[config.mk]
export PLATFORM = asap7
export DESIGN_NAME = claw_motion_ctrl
export DESIGN_NICKNAME = d
export VERILOG_FILES = /design/src/rtl/claw_pkg.sv /design/src/rtl/claw_axis_fsm.sv /design/src/rtl/claw_motion_ctrl.sv
export SDC_FILE = /design/constraint.sdc
export NUM_CORES = 1
export LEC_CHECK = 0
export ABC_AREA = 1
export BUFFER_PORTS_ARGS = -buffer_cell BUFx4_ASAP7_75t_R
export CAP_MARGIN = 20
export CORE_ASPECT_RATIO = 1.5
export CORE_UTILIZATION = 35
export CORNER = TC
export CTS_CLUSTER_SIZE = 20
export DETAILED_ROUTE_END_ITERATION = 12
export GPL_ROUTABILITY_DRIVEN = 0
export SLEW_MARGIN = 25
export SYNTH_ARGS = -nofsm -noshare
export SYNTH_HDL_FRONTEND = slang
export SYNTH_HIERARCHICAL = 1
export SYNTH_MINIMUM_KEEP_SIZE = 0
export SYNTH_SLANG_ARGS = --single-unit
export TNS_END_PERCENT = 10
[constraint.sdc]
# times in ps, capacitances in fF
create_clock -name clk -period 340 [get_ports clk]
set_clock_uncertainty 15 [all_clocks]
set_input_delay 68 -clock clk [delete_from_list [all_inputs] [get_ports clk]]
set_output_delay 68 -clock clk [all_outputs]
set_load 5 [all_outputs]
[src/rtl/claw_pkg.sv]
// Shared state encoding and LED bit positions for the claw motion controller.
package claw_pkg;

  typedef enum logic [1:0] {
    ST_IDLE  = 2'd0,
    ST_FWD   = 2'd1,
    ST_REV   = 2'd2,
    ST_LIMIT = 2'd3
  } axis_state_t;

  localparam int LED_FWD_BIT   = 0;
  localparam int LED_REV_BIT   = 1;
  localparam int LED_LIMIT_BIT = 2;

  function automatic logic is_moving(input axis_state_t s);
    return (s == ST_FWD) || (s == ST_REV);
  endfunction

  function automatic logic [2:0] led_of(input axis_state_t s);
    logic [2:0] v;
    v = 3'b000;
    v[LED_FWD_BIT]   = (s == ST_FWD);
    v[LED_REV_BIT]   = (s == ST_REV);
    v[LED_LIMIT_BIT] = (s == ST_LIMIT);
    return v;
  endfunction

endpackage

[src/rtl/claw_axis_fsm.sv]
// One claw axis: IDLE/FWD/REV/LIMIT FSM, optional step timeout, registered decode.
// Timeout logic present only when CLAW_MOVE_TIMEOUT_EN is defined.
module claw_axis_fsm
  import claw_pkg::*;
#(
  parameter int MAX_STEPS = 2000,
  parameter int CNT_W     = 16
) (
  input  logic       clk,
  input  logic       rst,
  input  logic       i_fwd_press,
  input  logic       i_rev_press,
  input  logic       i_limit,
  input  logic       i_step_tick,
  output logic       o_en,
  output logic       o_dir,
  output logic [2:0] o_led
);

  axis_state_t r_state;
  axis_state_t w_nxt;
  logic        w_timeout;
  logic        r_en;
  logic        r_dir;
  logic [2:0]  r_led;

`ifdef CLAW_MOVE_TIMEOUT_EN
  logic [CNT_W-1:0] r_cnt;

  assign w_timeout = i_step_tick && (r_cnt == CNT_W'(MAX_STEPS - 1));

  // Count restarts on any transition so each move gets a fresh step budget.
  always_ff @(posedge clk) begin
    if (rst) begin
      r_cnt <= '0;
    end else if ((w_nxt != r_state) || !is_moving(r_state)) begin
      r_cnt <= '0;
    end else if (i_step_tick) begin
      r_cnt <= r_cnt + 1'b1;
    end
  end
`else
  logic [CNT_W-1:0] w_unused_cfg;
  assign w_unused_cfg = CNT_W'(MAX_STEPS) ^ {{(CNT_W-1){1'b0}}, i_step_tick};
  assign w_timeout    = 1'b0;
`endif

  always_comb begin
    w_nxt = r_state;
    case (r_state)
      ST_IDLE: begin
        if (i_limit)                         w_nxt = ST_LIMIT;
        else if (i_fwd_press && i_rev_press) w_nxt = ST_IDLE;
        else if (i_fwd_press)                w_nxt = ST_FWD;
        else if (i_rev_press)                w_nxt = ST_REV;
      end
      ST_FWD: begin
        if (i_limit)          w_nxt = ST_LIMIT;
        else if (i_fwd_press) w_nxt = ST_IDLE;
        else if (i_rev_press) w_nxt = ST_REV;
        else if (w_timeout)   w_nxt = ST_IDLE;
      end
      ST_REV: begin
        // A held limit does not stop a reverse move: backing off the stop is allowed.
        if (i_rev_press)      w_nxt = ST_IDLE;
        else if (i_fwd_press) w_nxt = i_limit ? ST_LIMIT : ST_FWD;
        else if (w_timeout)   w_nxt = ST_IDLE;
      end
      ST_LIMIT: begin
        if (i_rev_press)   w_nxt = ST_REV;
        else if (!i_limit) w_nxt = ST_IDLE;
      end
      default: w_nxt = ST_IDLE;
    endcase
  end

  always_ff @(posedge clk) begin
    if (rst) begin
      r_state <= ST_IDLE;
      r_en    <= 1'b0;
      r_dir   <= 1'b0;
      r_led   <= 3'b000;
    end else begin
      r_state <= w_nxt;
      r_en    <= is_moving(w_nxt);
      r_led   <= led_of(w_nxt);
      if (w_nxt == ST_FWD)      r_dir <= 1'b1;
      else if (w_nxt == ST_REV) r_dir <= 1'b0;
    end
  end

  assign o_en  = r_en;
  assign o_dir = r_dir;
  assign o_led = r_led;

endmodule

[src/rtl/claw_motion_ctrl.sv]
// Two-axis claw motion controller: button edge detect feeding two axis FSMs.
// Optional per-move step timeout enabled by defining CLAW_MOVE_TIMEOUT_EN.
module claw_motion_ctrl
  import claw_pkg::*;
#(
  parameter int MAX_STEPS = 2000,
  parameter int CNT_W     = 16
) (
  input  logic       clk,
  input  logic       rst,
  input  logic       step_tick,
  input  logic [3:0] btn,
  input  logic [1:0] limit,
  output logic [1:0] dir,
  output logic [1:0] en,
  output logic [5:0] LED
);

  logic [3:0] r_btn_q;
  logic [3:0] w_press;
  logic [2:0] w_led0;
  logic [2:0] w_led1;

  // All-ones on reset so a button held through reset is not seen as a press.
  always_ff @(posedge clk) begin
    if (rst) r_btn_q <= 4'b1111;
    else     r_btn_q <= btn;
  end

  assign w_press = btn & ~r_btn_q;

  claw_axis_fsm #(
    .MAX_STEPS (MAX_STEPS),
    .CNT_W     (CNT_W)
  ) u_axis0 (
    .clk         (clk),
    .rst         (rst),
    .i_fwd_press (w_press[0]),
    .i_rev_press (w_press[1]),
    .i_limit     (limit[0]),
    .i_step_tick (step_tick),
    .o_en        (en[0]),
    .o_dir       (dir[0]),
    .o_led       (w_led0)
  );

  claw_axis_fsm #(
    .MAX_STEPS (MAX_STEPS),
    .CNT_W     (CNT_W)
  ) u_axis1 (
    .clk         (clk),
    .rst         (rst),
    .i_fwd_press (w_press[2]),
    .i_rev_press (w_press[3]),
    .i_limit     (limit[1]),
    .i_step_tick (step_tick),
    .o_en        (en[1]),
    .o_dir       (dir[1]),
    .o_led       (w_led1)
  );

  assign LED = {w_led1, w_led0};

endmodule

==> results of run 1 <==
## worst register-to-register path: stages (launching register included)
cell	delay, ps
DFFHQNx1	82
INVx3	22
NAND2x1	13
NAND2x1	19
OAI21x1	29
NOR2x2	17
AND2x2	22
## report_power, final
part           internal, mW  leakage (nW)  total, mW  switching, mW
clock network        0.0145         0.341     0.0342         0.0197
registers            0.0696          4.06     0.0748        0.00525
logic                0.0189          9.76     0.0474         0.0285
total                 0.103          14.2      0.156         0.0535
## worst max path at each step
stage               slack [ps]                    endpoint                  startpoint
floorplan                  109  u_axis0/o_dir$_SDFFE_PP0P_                      btn[1]
global placement            77  u_axis1/o_dir$_SDFFE_PP0P_                      btn[3]
detailed placement          74  u_axis1/o_dir$_SDFFE_PP0P_                      btn[3]
CTS                        106                      dir[0]  u_axis0/o_dir$_SDFFE_PP0P_
global route               101                      dir[1]  u_axis1/o_dir$_SDFFE_PP0P_
finish                     108                      dir[1]  u_axis1/o_dir$_SDFFE_PP0P_
## synth_stat cells
master / instances / area share (%)
NAND2x2: 4 / 3.9
INVx4: 1 / 0.59
AOI21x1: 8 / 6.3
BUFx2: 2 / 0.98
NAND2x1: 18 / 11
INVx1: 26 / 7.6
OAI21x1: 10 / 7.8
AND2x2: 6 / 3.5
NOR2x1: 22 / 13
NOR2x2: 2 / 2.0
DFFHQNx1: 18 / 35
BUFx6f: 2 / 2.0
XNOR2x1: 2 / 2.4
XOR2x2: 2 / 2.2
INVx3: 4 / 2.0
## area by class of cell
class	instances	area [um^2]	area share (%)
Multi-Input combinational cell	74	7.669	42.15
Sequential cell	18	5.249	28.85
Timing Repair Buffer	17	1.735	9.535
Tap cell	58	1.691	9.295
Inverter	31	1.516	8.333
Clock buffer	4	0.3353	1.843
## kinds of logic after synthesis
group | Yosys count | synth area share (%)
flops | 18 | 35.29
buf+inv | 35 | 13.14
compound gates | 18 | 14.12
xor+xnor | 4 | 4.510
simple gates | 52 | 32.94
## layout by cell type (no fill, tap or decap)
master and instances:
BUFx4 17, INVx1 26, AOI21x1 8, NAND2x2 4, XNOR2x1 2, NOR2x2 2, INVx3 4, BUFx2 3
NOR2x1 22, BUFx4f 1, NAND2x1 18, OAI21x1 10, XOR2x2 2, INVx4 1, DFFHQNx1 18, AND2x2 6
## sequential cells by signal, indices dropped and copies added (netlist names), 2 cells and up
register and count:
u_axis0/o_led 3, r_btn_q 4, u_axis1/r_state 2, u_axis1/o_led 3
u_axis0/r_state 2
## stage by stage
step / area, um^2 / utilization [%] / std cells
2_1_floorplan: 14.87 / - / 127
3_3_place_gp: 17.86 / 43.10 / 198
3_5_place_dp: 17.86 / 43.10 / 198
4_1_cts: 18.20 / 43.91 / 202
5_1_grt: 18.20 / 43.91 / 202
6_report: 18.20 / 43.91 / 202
## layer usage
metal	GRT usage (%)	wire (um)	up-vias	share of wire, %
M7	0	0	-	0
M6	0	0	0	0
M5	1.870	11	0	5.9
M4	1.896	16	13	8.6
M3	7.297	99	27	53
M2	6.422	58	433	31
M1	-	-	394	-
==> results.md, run 1 <==
STA:
- The final number of max-transition violations came to 0.
- Setup repair after global routing left no endpoint under its margin.
- Measured against its own limit, the worst slew margin works out to 75.58%.
- The final setup violation count is 0.
- The final critical-path setup slack is 108.1 ps.
- The count of final hold-check violations came to 0.
- At the pin with the least slew margin, the transition time is 78.15 ps.
- The timing-limited maximum frequency is 4312 MHz.
- The worst hold slack is 29.51 ps.
- The summed negative setup slack over all endpoints is 0 ps.
- Of the available clock period, the critical path in the final layout requires 68.21%.
- The minimum clock period after layout is 231.9 ps.

Setup path:
- The number of cells on the worst reg-to-reg path is 6.
- The critical path data arrival time is 149 ps.
- The reg-to-reg endpoint is u_axis0/o_led[2]$_SDFF_PP0_.
- The buffering stage count on the worst path with inverters included is 2.
- The signal on the critical path passes through INVx1 > BUFx4.
- On the critical path, the stage with the largest delay is an instance of DFFHQNx1.
- The register-to-register setup slack is 114 ps.
- The kind of start point of the critical path is a register.
- The number of logic stages on the critical path including buffering is 2.
- The gate family responsible for the most delay along the worst path is flip-flops.
- The worst setup path is captured at a primary output.
- The startpoint of the worst register-to-register path is u_axis0/r_state[1]$_SDFF_PP0_.
- The setup path with the least slack is of type reg2out.
- The delay of the slowest critical-path stage is 62 ps.
- The biggest fanout along the worst timing path is 2.
- The critical path data required time is 257 ps.

Detailed routing:
- The post-detailed-route wirelength per cell is 0.9208 um.
- The number of design rule violations left after detail routing is 0.
- For this run, the detailed router's first-pass iteration total came to 2.
- The number of violations reported at the end of detailed-routing iteration 0 is 26.
- Dividing the detail-routed via count by the number of cells gives 4.292.
- The final wirelength is 186 um.
- Across all layers, the routed design uses 867 vias.
- The count of nets left with antenna violations once routing finished came out at 0.

Finish:
- The number of antenna cells inserted is 0.
- The final layout contains 154 nets.
- After filler insertion, the fill cell instance count of the layout stands at 235.
- Compared with the post-synthesis result, the final layout area differs by 22.35%.
- Cells with a size suffix above 1 make up 27.78% of the layout.

Global route:
- The first global-routing pass estimated 338 um of wire.
- The total global routing overflow is 0.
- In the global route stage, overall resource usage came out at 3.579%.
- The number of global-route vias before repair came to 890.
- The largest net degree at the start of global routing is 12.

Die:
- The die covers 73.10 um^2.
- From bottom edge to top edge, the die measures 9.983 um.
- 19 I/O pins were placed.
- The core outline area is 41.44 um^2.
- For this configuration, the core starts out at a cell density of 35.89%.
- The horizontal die dimension is 7.322 um.
- The initialized floorplan defines 29 standard-cell rows.

CTS:
- TritonCTS built the clock tree.
- The clock net sink count is 18.
- Buffers added to address setup during post-CTS repair amount to 0.
- The number of clock buffers added by TritonCTS is 3.
- For the worst-skew pair, the clock arrives at the later sink with an insertion delay of 45 ps.
- After clock tree synthesis, the flow added hold-fix buffers numbering 0.
- The clock edge transition at the registers on the reported setup and hold paths is 32 ps.
- The library cell used as clock root buffer is BUFx2.
- The deepest level of the CTS H-tree is 1.
- The number of instances resized during post-cts repair is 0.
- The longest clock path from root to sink contains 2 buffers.

Power:
- The worst-case IR drop observed on VDD is 3027 uV.
- The power per standard cell area is 8600 nW/um^2.
- The overall power of the completed layout is 0.1565 mW.
- The reported leakage power is 14.16 nW.

Flow run:
- The tool flagged a number of max-cap violations equal to 0.

Placed design:
- The wire-length estimate of the detail-placed layout is 166 um.
- Port buffering added 17 buffers.
- Timing analysis after detailed placement gives a worst setup slack of 73.80 ps.

Synthesis:
- The cell area that synthesis handed to floorplanning was 14.87 um^2.
- The average instance in the mapped netlist occupies 0.1171 um^2.
- The number of register bits inferred by synthesis is 18.
- The sequential fraction of the synthesis area is 35.29%.
- The number of library cell types mapped by synthesis is 15.
- The number of warnings printed during yosys synthesis is 34.
- The number of cells produced by synthesis is 127.
- The post-synth net total is 136.

Run status:
- The flow ran to the end, and the final reports show no timing, DRC or antenna violations.

Hold path:
- The hold-critical path depth is 3.
- The path class of the tightest hold or removal check is in2reg.
- The sink of the worst hold path is r_btn_q[1]$_SDFF_PP1_.
- The worst min-delay path startpoint is btn[1].
Power figures use the tool's default switching activity.
==> run 2: changes to the inputs <==
==> constraint.sdc (replaced) <==
# times in ps, capacitances in fF
create_clock -name clk -period 220 [get_ports clk]
set_clock_uncertainty 15 [all_clocks]
set_input_delay 44 -clock clk [delete_from_list [all_inputs] [get_ports clk]]
set_output_delay 44 -clock clk [all_outputs]
set_load 5 [all_outputs]
==> run 2 against run 1 <==
- cell count up 6.9%
- count of clock-buffer cells in the layout unchanged
- non-clock buffer count up 14
- largest power group unchanged
==> results.md, run 2 (synthesized netlist as in run 1, its figures left out) <==
Hold path:
- The hold-critical path depth is 3 (unchanged).
- The class of the tightest hold or removal check is in2reg.
- The worst min-delay path startpoint is btn[2].
- The worst hold path terminates at r_btn_q[2]$_SDFF_PP1_.

STA:
- Setup repair after global routing could not meet its margin everywhere.
- The final number of max-transition violations is 0 (unchanged).
- The count of final hold-check violations is 0 (unchanged).
- The worst hold slack came to 6.754 ps (-22.76 ps).
- The final setup violation count is 0 (unchanged).
- For this run, the top clock speed supported by timing is 4663 MHz.
- The measured slew at the worst slew-check pin came to 59.85 ps (-18.29 ps).
- The worst path in the final design needs a cycle of 214.4 ps, including I/O delays and setup.
- The headroom to the max-slew limit was 81.30% (+5.7 points).
- The final worst-path cycle share is 97.48%.

Setup path:
- The biggest fanout along the worst timing path was 4 (+2).
- On the critical path the largest part of the delay comes from flip-flops.
- The critical path data required time came to 242 ps (-15 ps).
- The reg-to-reg endpoint is u_axis1/o_led[2]$_SDFF_PP0_.
- The capturing element type of the critical path is a register.
- The startpoint of the worst register-to-register path is u_axis1/r_state[1]$_SDFF_PP0_.
- The number of cells on the worst reg-to-reg path is 6 (unchanged).
- The register-to-register setup slack is 6 ps (-109 ps).
- The buffering stage count on the worst path with inverters included is 1 (-1).
- In this design, the critical path's most frequently occurring cell is NAND2x1.
- The critical path starts at u_axis1/r_state[1]$_SDFF_PP0_.
- The class of the most critical setup path is reg2reg.
- The delay of the slowest critical-path stage is 75 ps (+14 ps).
- The worst-path cell with the longest stage delay is DFFHQNx1.
- The kind of start point of the critical path is a register.
- The critical path data arrival time is 237 ps (+88 ps).
- Walking the worst path, the cells encountered are INVx3 > NAND2x1 > NAND2x1 > OAI21x1 > NOR2x2 > AND2x2.

Global route:
- The global-route total usage across every layer was 3.801% (+0.22 points).
- The total global routing overflow is 0 (unchanged).
- The first-pass GRT wire length was 360 um (+6.5%).
- The number of global-route vias before repair was 935 (+5.1%).
- The largest net degree at the start of global routing is 12 (unchanged).

Power:
- The net switching power of the design is 0.08468 mW (+58%).
- The fraction of power consumed by combinational cells is 34.6% (+4.3 points).
- The clock share of power is 21.0% (-0.8 points).
- The largest voltage drop on the vdd net is 4330 uV (+43%).
- The net switching fraction of the power is 33.65% (-0.53 points).
- The power per standard cell area is 12,730 nW/um^2 (+48%).
- The sequential share of power was 44.4% (-3.4 points).
- The internal portion of total power is 0.1670 mW (+62%).
- The reported leakage power came to 16.86 nW (+19%).

CTS:
- The number of buffers created by CTS is 3 (unchanged).
- The library cell used as clock root buffer is BUFx2.
- The clock tree from TritonCTS is done.
- The deepest level of the CTS H-tree is 1 (unchanged).
- The clock latency on the worst-skew pair is 45 ps (about the same).
- The number of buffers inserted for hold repair after clock tree synthesis is 0 (unchanged).
- The clock edge transition at the registers on the reported setup and hold paths came to 33 ps (about the same).
- The clock net sink count came to 18 (unchanged).
- The largest buffer count on any clock path is 2 (unchanged).

Die:
- The floorplan row count is 29 (unchanged).
- The horizontal die dimension is 7.322 um (unchanged).
- The initial core utilization was 35.89% (unchanged).
- The height of the chip is 9.983 um (unchanged).
- The die footprint is 73.10 um^2 (unchanged).
- The core outline area is 41.44 um^2 (unchanged).
- The top-level port count is 19 (unchanged).

Finish:
- The library cell used most frequently in the layout, excluding fill and tap cells, is INVx1.
- More flip-flops sit in one register than any other, and that register is r_btn_q.
- The share of post-route cells with drive strength above 1 was 34.18% (+6.4 points).
- The library cells used most frequently in the layout, excluding fill and tap cells, are INVx1, NOR2x1, DFFHQNx1, NAND2x1, BUFx4.
- The number of antenna cells inserted is 0 (unchanged).
- From synthesis to final layout, the design area changed by 32.94%.
- The area taken by multi-input logic gates is 7.844 um^2 (+2.3%).
- The final standard cell area without fillers was 19.77 um^2 (+8.7%).
- The final net count was 168 (+9.1%).
- The number of flip-flops in the largest register came to 4 (unchanged).
- The count of fill cells added during filler insertion was 228 (-3.0%).
- The register cell area after layout is 5.249 um^2 (unchanged).

Flow run:
- The number of maximum-capacitance constraint violations is 0 (unchanged).

Detailed routing:
- The average vias per placed instance was 4.190 (-2.4%).
- The remaining antenna violation count is 0 (unchanged).
- The final wirelength was 200 um (+7.5%).
- The number of design rule violations left after detail routing is 0 (unchanged).
- The number of violations reported at the end of detailed-routing iteration 0 is 0 (-100%).
- The total iterations of the first detailed-routing run is 1 (-1).
- The number of vias after detailed routing was 905 (+4.4%).
- The post-detailed-route wirelength per cell is 0.9259 um (+0.56%).

Placed design:
- The cell area reported after detailed placement is 19.17 um^2 (+7.3%).
- The post-DP HPWL is 181.4 um (+9.3%).
- The number of buffers added on ports is 17 (unchanged).

Run status:
- The flow ran to the end, and the final reports show no timing, DRC or antenna violations.
## run 2: worst reg2reg max path: cells and delay by family (launching register included)
kind / cells / stage delay, ps
flops: 1 / 75
compound gates: 1 / 28
simple gates: 4 / 68
buf+inv: 1 / 20
## run 2: final cells by class
cell class | instances | area share [%]
Multi-Input combinational cell | 74 | 39.68
Timing Repair Buffer | 31 | 15.86
Tap cell | 58 | 8.555
Clock buffer | 4 | 1.696
Sequential cell | 18 | 26.55
Inverter | 31 | 7.670
## run 2: through the flow
stage / cells / setup TNS (ps) / util [%] / total power, mW / setup WS [ps]
5_1_grt: 216 / -5.087 / 47.71 / 0.2600 / -2.742
6_report: 216 / 0 / 47.71 / 0.2516 / 5.552
3_3_place_gp: 211 / -92.08 / 46.27 / 0.2014 / -13.62
4_1_cts: 215 / 0 / 47.08 / 0.2527 / 0.6588
3_5_place_dp: 211 / -115.7 / 46.27 / 0.2026 / -15.59
2_1_floorplan: 127 / 0 / - / 0.1792 / 7.752
## run 2: power groups by stage
stage / registers [mW] / clock network [mW] / logic, mW
final: 0.112 / 0.0527 / 0.0872
after global routing: 0.112 / 0.0563 / 0.0915
after CTS: 0.112 / 0.0540 / 0.0870
after detailed placement: 0.116 / 0 / 0.0869
after global placement: 0.116 / 0 / 0.0858
after floorplan: 0.117 / 0 / 0.0627
## run 2: timing repair
item                                    4_1_cts  5_1_grt
endpoints found under the hold margin         0        0
setup buffers                                 0        1
resized for setup                             0        3
endpoints found under the setup margin        0        7
## run 2: routing by layer
layer	wire, um	up-vias	global-route usage, %
M7	0	-	0
M6	0	0	0
M5	7	0	1.190
M4	11	10	1.422
M3	115	20	9.122
M2	67	452	6.371
M1	-	423	-
## run 2: worst max path at each step
stage | endpoint | slack, ps | cells after the start
after floorplan | u_axis0/o_led[2]$_SDFF_PP0_ | 8 | 6
after global placement | u_axis1/o_dir$_SDFFE_PP0P_ | -14 | 8
after detailed placement | u_axis0/o_led[2]$_SDFF_PP0_ | -16 | 7
after CTS | u_axis1/o_dir$_SDFFE_PP0P_ | 0.7 | 7
after global routing | u_axis0/o_dir$_SDFFE_PP0P_ | -3 | 7
final | u_axis1/o_led[2]$_SDFF_PP0_ | 6 | 6
